**config.mk**
```make
export PLATFORM = asap7
export DESIGN_NAME = contador_mod
export DESIGN_NICKNAME = d
export VERILOG_FILES = /design/src/rtl/contador_mod.sv
export SDC_FILE = /design/constraint.sdc
export NUM_CORES = 1
export LEC_CHECK = 0
export ABC_CLOCK_PERIOD_IN_PS = 175
export BUFFER_PORTS_ARGS = -buffer_cell BUFx3_ASAP7_75t_R
export CORE_AREA = 1 1 5.1 5.3
export CORNER = BC
export DETAILED_ROUTE_END_ITERATION = 8
export DIE_AREA = 0 0 6.1 6.3
export PLACE_DENSITY_LB_ADDON = 0.15
export SYNTH_ARGS = -nofsm -noshare
export SYNTH_HDL_FRONTEND = slang
export SYNTH_SLANG_ARGS = --single-unit
export TNS_END_PERCENT = 1
```
**constraint.sdc**
```tcl
# times in ps, capacitances in fF
create_clock -name CLK -period 175 [get_ports CLK]
set_input_delay 35 -clock CLK [delete_from_list [all_inputs] [get_ports CLK]]
set_output_delay 35 -clock CLK [all_outputs]
set_load 3 [all_outputs]
```
**src/rtl/contador_mod.sv**
```systemverilog
// contador_mod -- parametrised modulo counter with prescaler, enable,
// synchronous clear/load, one-shot mode and terminal-count signalling.
// Supplies unit timing and symbol/element indexing for the Morse transmitter.
//
// Parameters:
//   WIDTH    count register width
//   MODULO   count range 0..MODULO-1 (2 <= MODULO <= 2**WIDTH)
//   PRESCALE CLK cycles per count step (1..65536)
//
// Ports:
//   CLK       clock, rising edge
//   RST       synchronous active-high reset
//   en        count enable (freezes prescaler and count when low)
//   clr       synchronous clear of count, prescaler and done
//   load      synchronous load of load_val (clamped to MODULO-1)
//   load_val  value to load
//   dir       1 = up, 0 = down (only with CONTADOR_DOWN_EN)
//   oneshot   1 = halt at terminal value, 0 = wrap
//   salida    current count
//   tc        one-cycle terminal-count pulse
//   done      one-shot halted flag
//
// Build option: define CONTADOR_DOWN_EN to enable down counting via dir.
// Without it the counter is up-only and dir is ignored.
module contador_mod #(
    parameter int WIDTH    = 4,
    parameter int MODULO   = 16,
    parameter int PRESCALE = 1
) (
    input  logic             CLK,
    input  logic             RST,
    input  logic             en,
    input  logic             clr,
    input  logic             load,
    input  logic [WIDTH-1:0] load_val,
    input  logic             dir,
    input  logic             oneshot,
    output logic [WIDTH-1:0] salida,
    output logic             tc,
    output logic             done
);

    localparam int               PS_W      = (PRESCALE > 1) ? $clog2(PRESCALE) : 1;
    localparam logic [WIDTH-1:0] TOP       = WIDTH'(MODULO - 1);
    localparam logic [WIDTH-1:0] ONE       = WIDTH'(1);
    localparam logic [PS_W-1:0]  PS_RELOAD = PS_W'(PRESCALE - 1);
    localparam logic [PS_W-1:0]  PS_ONE    = PS_W'(1);

    // Prescaler runs as a down-counter: reload value PRESCALE-1 corresponds to
    // phase 0, and reaching zero marks the step cycle.
    logic [PS_W-1:0]  ps_cnt;
    logic             at_term;
    logic [WIDTH-1:0] next_val;
    logic [WIDTH-1:0] load_clamped;

`ifdef CONTADOR_DOWN_EN
    always_comb begin
        at_term  = 1'b0;
        next_val = salida;
        if (dir) begin
            at_term  = (salida == TOP);
            next_val = at_term ? '0 : salida + ONE;
        end else begin
            at_term  = (salida == '0);
            next_val = at_term ? TOP : salida - ONE;
        end
    end
`else
    logic unused_dir;
    assign unused_dir = dir;
    assign at_term    = (salida == TOP);
    assign next_val   = at_term ? '0 : salida + ONE;
`endif

    // Out-of-range loads saturate rather than wrap.
    assign load_clamped = (load_val > TOP) ? TOP : load_val;

    always_ff @(posedge CLK) begin
        if (RST || clr) begin
            salida <= '0;
            ps_cnt <= PS_RELOAD;
            tc     <= 1'b0;
            done   <= 1'b0;
        end else if (load) begin
            salida <= load_clamped;
            ps_cnt <= PS_RELOAD;
            tc     <= 1'b0;
            done   <= 1'b0;
        end else begin
            tc <= 1'b0;
            if (en && !done) begin
                if (ps_cnt == '0) begin
                    ps_cnt <= PS_RELOAD;
                    if (at_term) begin
                        tc <= 1'b1;
                        // One-shot holds the terminal value instead of wrapping.
                        if (oneshot) begin
                            done <= 1'b1;
                        end else begin
                            salida <= next_val;
                        end
                    end else begin
                        salida <= next_val;
                    end
                end else begin
                    ps_cnt <= ps_cnt - PS_ONE;
                end
            end
        end
    end

endmodule

```
Yosys cells after proc, flatten, opt, wreduce, memory -nomap -nowiden --
Cells that the tools add are included.
Cells by class: equal/unequal tests 3, bitwise logic cells 2, $add $sub $neg 2, reduce and logical (&&, ||, !) cells 8, multiplexer cells 8
Operators by type and width (number):
- $mux 4 | 6
- $add 4x1->4 const B | 1
- $eq 4x4->1 const B | 1
- $reduce_and 4->1 | 1
- $reduce_or 4->1 | 1
- $ne 3x3->1 const B | 1
- $reduce_and 3->1 | 1
- $mux 1 | 2
- $ne 2x2->1 const B | 1
- $not 1->1 | 2
- $reduce_bool 2->1 | 1
- $reduce_or 2->1 | 1
- $logic_and 1x1->1 | 1
- $logic_not 1->1 | 1
- $logic_or 1x1->1 | 1
- $sub 1x1->1 const B | 1
Storage, ports and cells: input bits 11, output and inout bits 6, logic and storage cells 27, bits in registers 7

Depth between registers and ports, before layout --
Gate-level depths: netlist (run 1).
word-level depth 7, mapped depth 4, mapped depth without buffers 4

Worst setup path after synthesis (run 1) --
Ideal clock, no wire load.
kind register to register, start point register salida[0], end point register salida[3], period minus slack after synthesis 139.0 ps, arrival time 131.9 ps, cell stages (with the launch flop) 5, buffers on the path 0, setup time 7.1 ps, path slack 36.0 ps, cells stage by stage DFFHQNx1 -> OR3x1 -> AOI211x1 -> AOI211x1 -> OA21x2
On the way: cells in the longest elaborated chain, start to end 7, elaborated cells on any way between the ends 10
Ends and longest elaborated chain:
- start: declaration | RTL line 38 | output logic [WIDTH-1:0] salida,
- start signal: assignment | RTL line 85 | salida <= load_clamped;
- start signal: assignment | RTL line 100 | salida <= next_val;
- start signal: assignment | RTL line 103 | salida <= next_val;
- $add 4x1->4 / $eq 4x4->1 (equally long branches) | RTL line 72, 71
- $mux 4 | RTL line 72 | assign next_val = at_term ? '0 : salida + ONE;
- $mux 4 | RTL line 97 | if (oneshot) begin
- $mux 4 | RTL line 94 | if (at_term) begin
- $mux 4 | RTL line 92 | if (ps_cnt == '0) begin
- $mux 4 | RTL line 91 | if (en && !done) begin
- $mux 4 | RTL line 84 | end else if (load) begin
Parallel ways exist; a longest one is shown, timed or not. The select of a mux whose other input is x is not followed. A chain may end at the register's enable or synchronous reset.

Worst setup path after layout (run 1) --
Ends and elaborated chain as after synthesis.

==> flow_summary.json, run 1 <==
{
  "nNetsFinal": 72,
  "fin_crit_sh": 0.8236,
  "fin_skew_ps": 1.200,
  "dieArea_um2": 38.43,
  "path_class": "reg -> reg",
  "cp-start-kind": "register",
  "synth_cell_type_count": 20,
  "yosys_warnings": 1,
  "maxCapViolations": 0,
  "die_y_um": 6.300,
  "worstSkewPairLatency_ps": 26,
  "wl_per_cell_um": 1.101,
  "antenna_cells": 0,
  "cp_common_cell": "AOI211x1",
  "min_path_type": "in -> reg",
  "synth_area_um2": 5.190,
  "grt_pass1_wl_um": 173,
  "dieWidth_um": 6.100,
  "cts.repair.resized": 0,
  "worst_hold_slack_ps": 19.59,
  "gp_congestion": 0.4674,
  "drt_pre_antenna_iters": 3,
  "p_leak_nw": 4.432,
  "dp_hpwl_um": 85.90,
  "dp_worst_setup_slack_ps": 31.09,
  "ant_nets": 0,
  "drt-total-wl_um": 98,
  "power_uw": 118.6,
  "ff2ff_path_depth": 4,
  "drive_gt1_frac": 0.5085,
  "worstPathCellList": "OR3x1 > AOI211x1 > AOI211x1 > OA21x2",
  "drt_iter0_drc": 4,
  "routed_via_density": 4.775,
  "synthCells": 41,
  "setup_violations": 0,
  "htreeDepth": 1,
  "setup_tns_ps": 0,
  "tightest_slew_ps": 45.33,
  "irDropWorstVdd_uv": 3283,
  "portBuffers": 15,
  "cts.path.max_buffers": 2,
  "num_io_pins": 17,
  "area_growth_pct": 46.36,
  "cts_tree": "done",
  "rsz0062_at_grt": "false",
  "synth_top_area_frac": 0.3371,
  "period_minus_slack_ps": 144.1,
  "grt_max_degree": 8,
  "ys_ff_latch": 6,
  "num_vias": 425,
  "overflow": 0,
  "synth_area_leader_cell": "DFFHQNx1",
  "cts-root-buf": "BUFx2",
  "fmax_mhz": 6939,
  "synth.avg_cell_area_um2": 0.1266,
  "crit_slowest_cell": "DFFHQNx1",
  "path_buf_inv": 0,
  "async_flop_share": 0,
  "slowest_delay_ps": 51,
  "grt_usage": 0.03732,
  "hold_depth": 3,
  "fp-row-count": 15,
  "slew_headroom": 0.8584,
  "coreArea_um2": 16.40,
  "postCtsSetupRepairBufs": 0,
  "syn_nets": 52,
  "clk_pin_slew_worst_paths_ps": 9,
  "worstPathRequired_ps": 197,
  "arrival_ps": 166,
  "worst-path-stages": 4,
  "drc_errors": 0,
  "status": "complete, no violations",
  "grt_pass1_vias": 452,
  "start_util": 0.3164,
  "synth_area_leaders": "DFFHQNx1, AOI211x1, OR3x1",
  "synthTopCellsByCount": "DFFHQNx1, INVx1, OR3x1",
  "clock-sinks": 6,
  "ys_seq_area_frac": 0.3371,
  "cp_max_fo": 5,
  "crit_family": "compound AO/OA/AOI/OAI gates",
  "cts_made_buffers": 3,
  "slew_violations": 0,
  "power-per-cell-area_nw_per_um2": 15610,
  "ctsHoldBuffers": 0,
  "ys.flop_type": "DFFHQNx1",
  "yosysMostFrequentCell": "DFFHQNx1",
  "fin_area_um2": 7.596,
  "worstSetupEndpointType": "register",
  "hold_viol": 0,
  "placed_area_um2": 7.377,
  "finalWorstSetupSlack_ps": 30.88
}
-- sequential cells by signal, summed over array words and instances (netlist names) --
| name | cells |
|---|---|
| tc | 1 |
| salida | 4 |
| done | 1 |
-- layout make-up --
type / instances / area, um2
fillers: 95 / 8.806
well taps: 30 / 0.8748
inverters: 8 / 0.4666
repair buffers: 15 / 1.312
multi-input cells: 27 / 2.974
clock buffers: 3 / 0.2187
flip-flops and latches: 6 / 1.750
-- per-layer routing --
layer	track usage	share of wire	wire length, um
M7	0	0	0
M6	0	0	0
M5	0.01741	0.071	7
M4	0.04014	0.13	13
M3	0.06509	0.43	42
M2	0.06455	0.36	35
-- final timing paths --
path                     from   endpoint  slack (ps)
setup / recovery    salida[0]  salida[3]          31
hold / removal    load_val[2]  salida[2]          20
setup reg to reg    salida[0]  salida[3]          31
hold reg to reg     salida[3]         tc          50
-- worst register-to-register path, stage by stage, from the launching register on --
cell and delay [ps]:
DFFHQNx1 51, OR3x1 32, AOI211x1 19, AOI211x1 19, OA21x2 19
-- power by group --
part / total, mW / internal, mW / switching, mW / leakage (nW)
combinational: 0.0220 / 0.0115 / 0.0105 / 3.32
clock: 0.0405 / 0.0227 / 0.0178 / 0.130
sequential: 0.0560 / 0.0538 / 0.00219 / 0.984
total: 0.119 / 0.0881 / 0.0305 / 4.43
-- cells by family after synthesis --
kind of cell,share of synthesized area
compound gates,0.2781
buf+inv,0.08989
flops,0.3371
simple gates,0.2949
-- placed cells by master, fill, tap and decap left out, drive strengths merged, types with 2 or more instances in the layout --
cell type / instances
DFFHQN: 6
OA21: 3
OR3: 4
BUF: 18
AO21: 2
INV: 8
AOI211: 2
AO32: 2
AND2: 3
NAND2: 2
AND3: 2
-- per-stage QoR --
| step | utilization | cells |
|---|---|---|
| 3_3_place_gp | 0.4498 | 86 |
| 5_1_grt | 0.4631 | 89 |
| 3_5_place_dp | 0.4498 | 86 |
| 4_1_cts | 0.4631 | 89 |
| 6_report | 0.4631 | 89 |
| 2_1_floorplan | - | 41 |
Note: power is estimated with default switching activity, not from simulation.
==> run 2: changes to the inputs <==
ABC_CLOCK_PERIOD_IN_PS = 130   (was 175)
clock period = 130 ps   (was 175 ps; I/O delays follow)
==> flow_summary.json, run 2 (synthesized netlist as in run 1, its figures left out) <==
{
  "largest_reg_flops": 4,
  "grt_pass1_vias": 492,
  "fill_cells": 99,
  "clock-sinks": 6,
  "num_vias": 458,
  "worstSkewPairLatency_ps": 27,
  "fp-row-count": 15,
  "slowest_delay_ps": 51,
  "dieArea_um2": 38.43,
  "slew_headroom": 0.8535,
  "startpoint": "salida[1]",
  "num_io_pins": 17,
  "coreArea_um2": 16.40,
  "fin_cells": 97,
  "power-per-cell-area_nw_per_um2": 20900,
  "final_cell_mix": "BUFx3, BUFx6f",
  "dp_hpwl_um": 91,
  "irDropWorstVdd_uv": 4674,
  "fmax_mhz": 7254,
  "regMostFlops": "salida",
  "p_leak_nw": 5.804,
  "cts_made_buffers": 3,
  "drive_gt1_frac": 0.5970,
  "ant_nets": 0,
  "drt_iter0_drc": 5,
  "dp_worst_setup_slack_ps": -7.411,
  "mostFrequentLayoutCell": "BUFx3",
  "cts_tree": "done",
  "die_y_um": 6.300,
  "status": "finished, violations left",
  "drt_pre_antenna_iters": 2,
  "min_path_type": "in -> reg",
  "cp_common_cell": "BUFx6f",
  "fin_crit_sh": 1.060,
  "reg.largest.list": "salida x4, done x1, tc x1",
  "setup_tns_ps": -25.47,
  "area_growth_pct": 66.87,
  "slew_violations": 0,
  "cts-root-buf": "BUFx2",
  "htreeDepth": 1,
  "portBuffers": 15,
  "grt_pass1_wl_um": 190,
  "worstPathCellList": "INVx4 > BUFx6f > BUFx6f",
  "worstSetupEndpointType": "output port",
  "gp_congestion": 0.4653,
  "drc_errors": 0,
  "hold_viol": 0,
  "place_inst": 93,
  "worstPathRequired_ps": 104,
  "clk_pin_slew_worst_paths_ps": 11,
  "start_util": 0.3164,
  "power_uw": 181.0,
  "antenna_cells": 0,
  "grt_max_degree": 8,
  "dieWidth_um": 6.100,
  "utilization": 0.5280,
  "cts.path.max_buffers": 2,
  "overflow": 0,
  "rsz0062_at_grt": "true",
  "postCtsSetupRepairBufs": 0,
  "finalWorstSetupSlack_ps": -7.846,
  "drt-total-wl_um": 108,
  "grt_usage": 0.04099,
  "setup_violations": 7,
  "crit_slowest_cell": "DFFHQNx2",
  "maxCapViolations": 0,
  "nNetsFinal": 79,
  "cp-start-kind": "register",
  "fin_skew_ps": 2.034,
  "hold_start": "load_val[2]",
  "ctsHoldBuffers": 0,
  "tightest_slew_ps": 46.89,
  "cp_max_fo": 4,
  "rr_startpoint": "salida[1]",
  "routed_via_density": 4.722,
  "period_minus_slack_ps": 137.8,
  "wl_per_cell_um": 1.113,
  "arrival_ps": 112,
  "path_class": "reg -> out",
  "violations": "setup timing"
}
==> run 2: layer usage <==
layer	routed length [um]	vias up	share of wire	track usage
M1	-	196	-	-
M3	51	28	0.47	0.07648
M2	38	224	0.35	0.07077
M5	4	0	0.037	0.01523
M6	0	0	0	0
M7	0	-	0	0
M4	14	10	0.13	0.04128
==> run 2: path summary, 6_finish.rpt <==
path          endpoint  slack [ps]  cells past startpoint
max          salida[1]          -8                      3
min          salida[2]           9                      3
max reg2reg  salida[3]          -6                      4
min reg2reg  salida[2]          53                      2
==> run 2: stage by stage <==
| stage | instance area (um2) | hold WS (ps) |
|---|---|---|
| 2_1_floorplan | 5.205 | 27.45 |
| 6_report | 8.661 | 9.250 |
| 3_5_place_dp | 8.004 | 39.45 |
| 4_1_cts | 8.602 | 8.706 |
| 5_1_grt | 8.661 | 7.841 |
| 3_3_place_gp | 8.004 | 39.12 |
==> run 2: repair_timing <==
item,CTS,global route
setup endpoints to repair,7,8
resized for setup,10,2
hold endpoints to repair,0,0
pin swaps,3,0
==> run 2: report_power, final <==
part	internal (mW)	switching, mW	total, mW
Combinational	0.0214	0.0160	0.0374
Clock	0.0404	0.0279	0.0683
Sequential	0.0726	0.00258	0.0752
Total	0.134	0.0466	0.181
==> run 2: layout make-up <==
| class | count | area (um2) | share of cell area |
|---|---|---|---|
| clock buffer | 4 | 0.2916 | 0.03367 |
| inverter | 8 | 0.4666 | 0.05387 |
| multi-input combinational | 27 | 2.974 | 0.3434 |
| sequential | 6 | 1.779 | 0.2054 |
| tap | 30 | 0.8748 | 0.1010 |
| timing repair buffer | 22 | 2.274 | 0.2626 |
==> run 2: critical path, delay by kind of cell, from the launching register on <==
family                 cells  cell delay [ps]
DFF                        1               51
buffers and inverters      3               33
==> run 3: changes to the inputs <==
BUFFER_PORTS_ARGS = default   (was -buffer_cell BUFx3_ASAP7_75t_R)
DONT_BUFFER_PORTS = 1   (was default)
==> flow_summary.json, run 3 (synthesized netlist as in run 1, its figures left out) <==
{
  "arrival_ps": 112,
  "worstSetupEndpointType": "output port",
  "portBuffers": 0,
  "wl_m4_um": 13,
  "utilization": 0.4684,
  "r2r-end": "salida[3]",
  "htreeDepth": 1,
  "seq_area_um2": 1.779,
  "finalWorstSetupSlack_ps": -7.731,
  "p_leak_nw": 4.934,
  "route.m3.wl_um": 55,
  "hold_depth": 2,
  "worstSkewPairLatency_ps": 28,
  "setup_tns_ps": -27.43,
  "worst_hold_slack_ps": 1.442,
  "routed_via_density": 5.128,
  "power-per-cell-area_nw_per_um2": 22390,
  "grt_pass1_vias": 439,
  "placed_area_um2": 6.780,
  "cts_tree": "done",
  "cts_made_buffers": 3,
  "fmax_mhz": 7261,
  "hold_viol": 0,
  "cts.path.max_buffers": 2,
  "slew_headroom": 0.9112,
  "final_cell_mix": "BUFx2, BUFx3, BUFx6f",
  "dieWidth_um": 6.100,
  "multi_input_area_um2": 3.033,
  "area_growth_pct": 48.05,
  "fp-row-count": 15,
  "wl_m2_um": 37,
  "crit_path_end": "salida[0]",
  "clock-sinks": 6,
  "drive_gt1_frac": 0.5357,
  "die_y_um": 6.300,
  "use_m4": 0.02982,
  "dp_hpwl_um": 91.90,
  "fin_skew_ps": 1.822,
  "fin_crit_sh": 1.059,
  "wl_per_cell_um": 1.302,
  "top_usage_layer": "M2",
  "worstPathRequired_ps": 104,
  "num_io_pins": 17,
  "drc_errors": 0,
  "dieArea_um2": 38.43,
  "gp_congestion": 0.4582,
  "cts-root-buf": "BUFx2",
  "cp-start-kind": "register",
  "period_minus_slack_ps": 137.7,
  "grt_pass1_wl_um": 193,
  "drt_iter0_drc": 2,
  "num_vias": 441,
  "slew_violations": 0,
  "setup_violations": 6,
  "path_class": "reg -> out",
  "reg.largest.list": "salida x4, done x1, tc x1",
  "status": "finished, violations left",
  "start_util": 0.3164,
  "overflow": 0,
  "coreArea_um2": 16.40,
  "reg2reg_slack_ps": -6,
  "nNetsFinal": 68,
  "grt_max_degree": 8,
  "clk_pin_slew_worst_paths_ps": 11,
  "ff2ff_path_depth": 4,
  "min_path_type": "in -> reg",
  "fin_area_um2": 7.684,
  "largest_reg_flops": 4,
  "ant_nets": 0,
  "violations": "setup timing",
  "maxCapViolations": 0,
  "startpoint": "salida[0]",
  "grt_use_m3": 0.07323,
  "cp_max_fo": 4,
  "drt-total-wl_um": 112,
  "regMostFlops": "salida",
  "antenna_cells": 0,
  "tightest_slew_ps": 28.43,
  "grt_usage": 0.04171,
  "m2_usage": 0.08053,
  "rsz0062_at_grt": "true",
  "irDropWorstVdd_uv": 3709,
  "drt_pre_antenna_iters": 2,
  "fill_cells": 94,
  "rr_startpoint": "salida[1]"
}
[run 3: cell count changes in the layout (fill, tap and decap cells not counted), sizes merged]
| cell | before | now |
|---|---|---|
| BUF | 26 | 15 |
[run 3: worst min path at each step]
stage	slack, ps	end	start
finish	1	salida[2]	load
CTS	1	salida[2]	load
global route	2	salida[2]	load
floorplan	27	salida[2]	load_val[2]
global placement	28	salida[2]	load_val[2]
detailed placement	28	salida[2]	load_val[2]
[run 3: power breakdown]
part	internal [mW]	leakage, nW	total [mW]	switching, mW
Clock	0.0404	0.174	0.0697	0.0293
Sequential	0.0725	1.07	0.0751	0.00255
Combinational	0.0150	3.69	0.0272	0.0122
Total	0.128	4.93	0.172	0.0440
[run 3: per-stage QoR]
step | std cells | total power [mW] | setup WS [ps]
final | 86 | 0.1720 | -7.731
after global routing | 86 | 0.1757 | -10.73
after floorplan | 41 | 0.09207 | -6.399
after detailed placement | 79 | 0.09841 | -8.976
after global placement | 79 | 0.09813 | -8.161
after CTS | 86 | 0.1718 | -7.418
[run 3: final cells by class]
type / count / area share
clock buffers: 4 / 0.03795
inverters: 8 / 0.06072
multi-input cells: 27 / 0.3947
flip-flops and latches: 6 / 0.2315
well taps: 30 / 0.1139
repair buffers: 11 / 0.1613
[run 3: routing by layer]
layer | vias up | part of all wire
M1 | 174 | -
M2 | 225 | 0.33
M3 | 30 | 0.49
M4 | 12 | 0.12
M5 | 0 | 0.045
M6 | 0 | 0
M7 | - | 0
[run 3: what timing repair did]
item,in CTS,in global routing
resized for setup,6,4
pin swaps,4,0
endpoints found under the setup margin,6,8
setup buffers,2,0
endpoints found under the hold margin,1,0
hold buffers,1,0
[run 3: critical path, stage by stage, from the launching register on]
cell and delay, ps:
DFFHQNx2 49, INVx3 9, BUFx3 13, BUFx6f 12
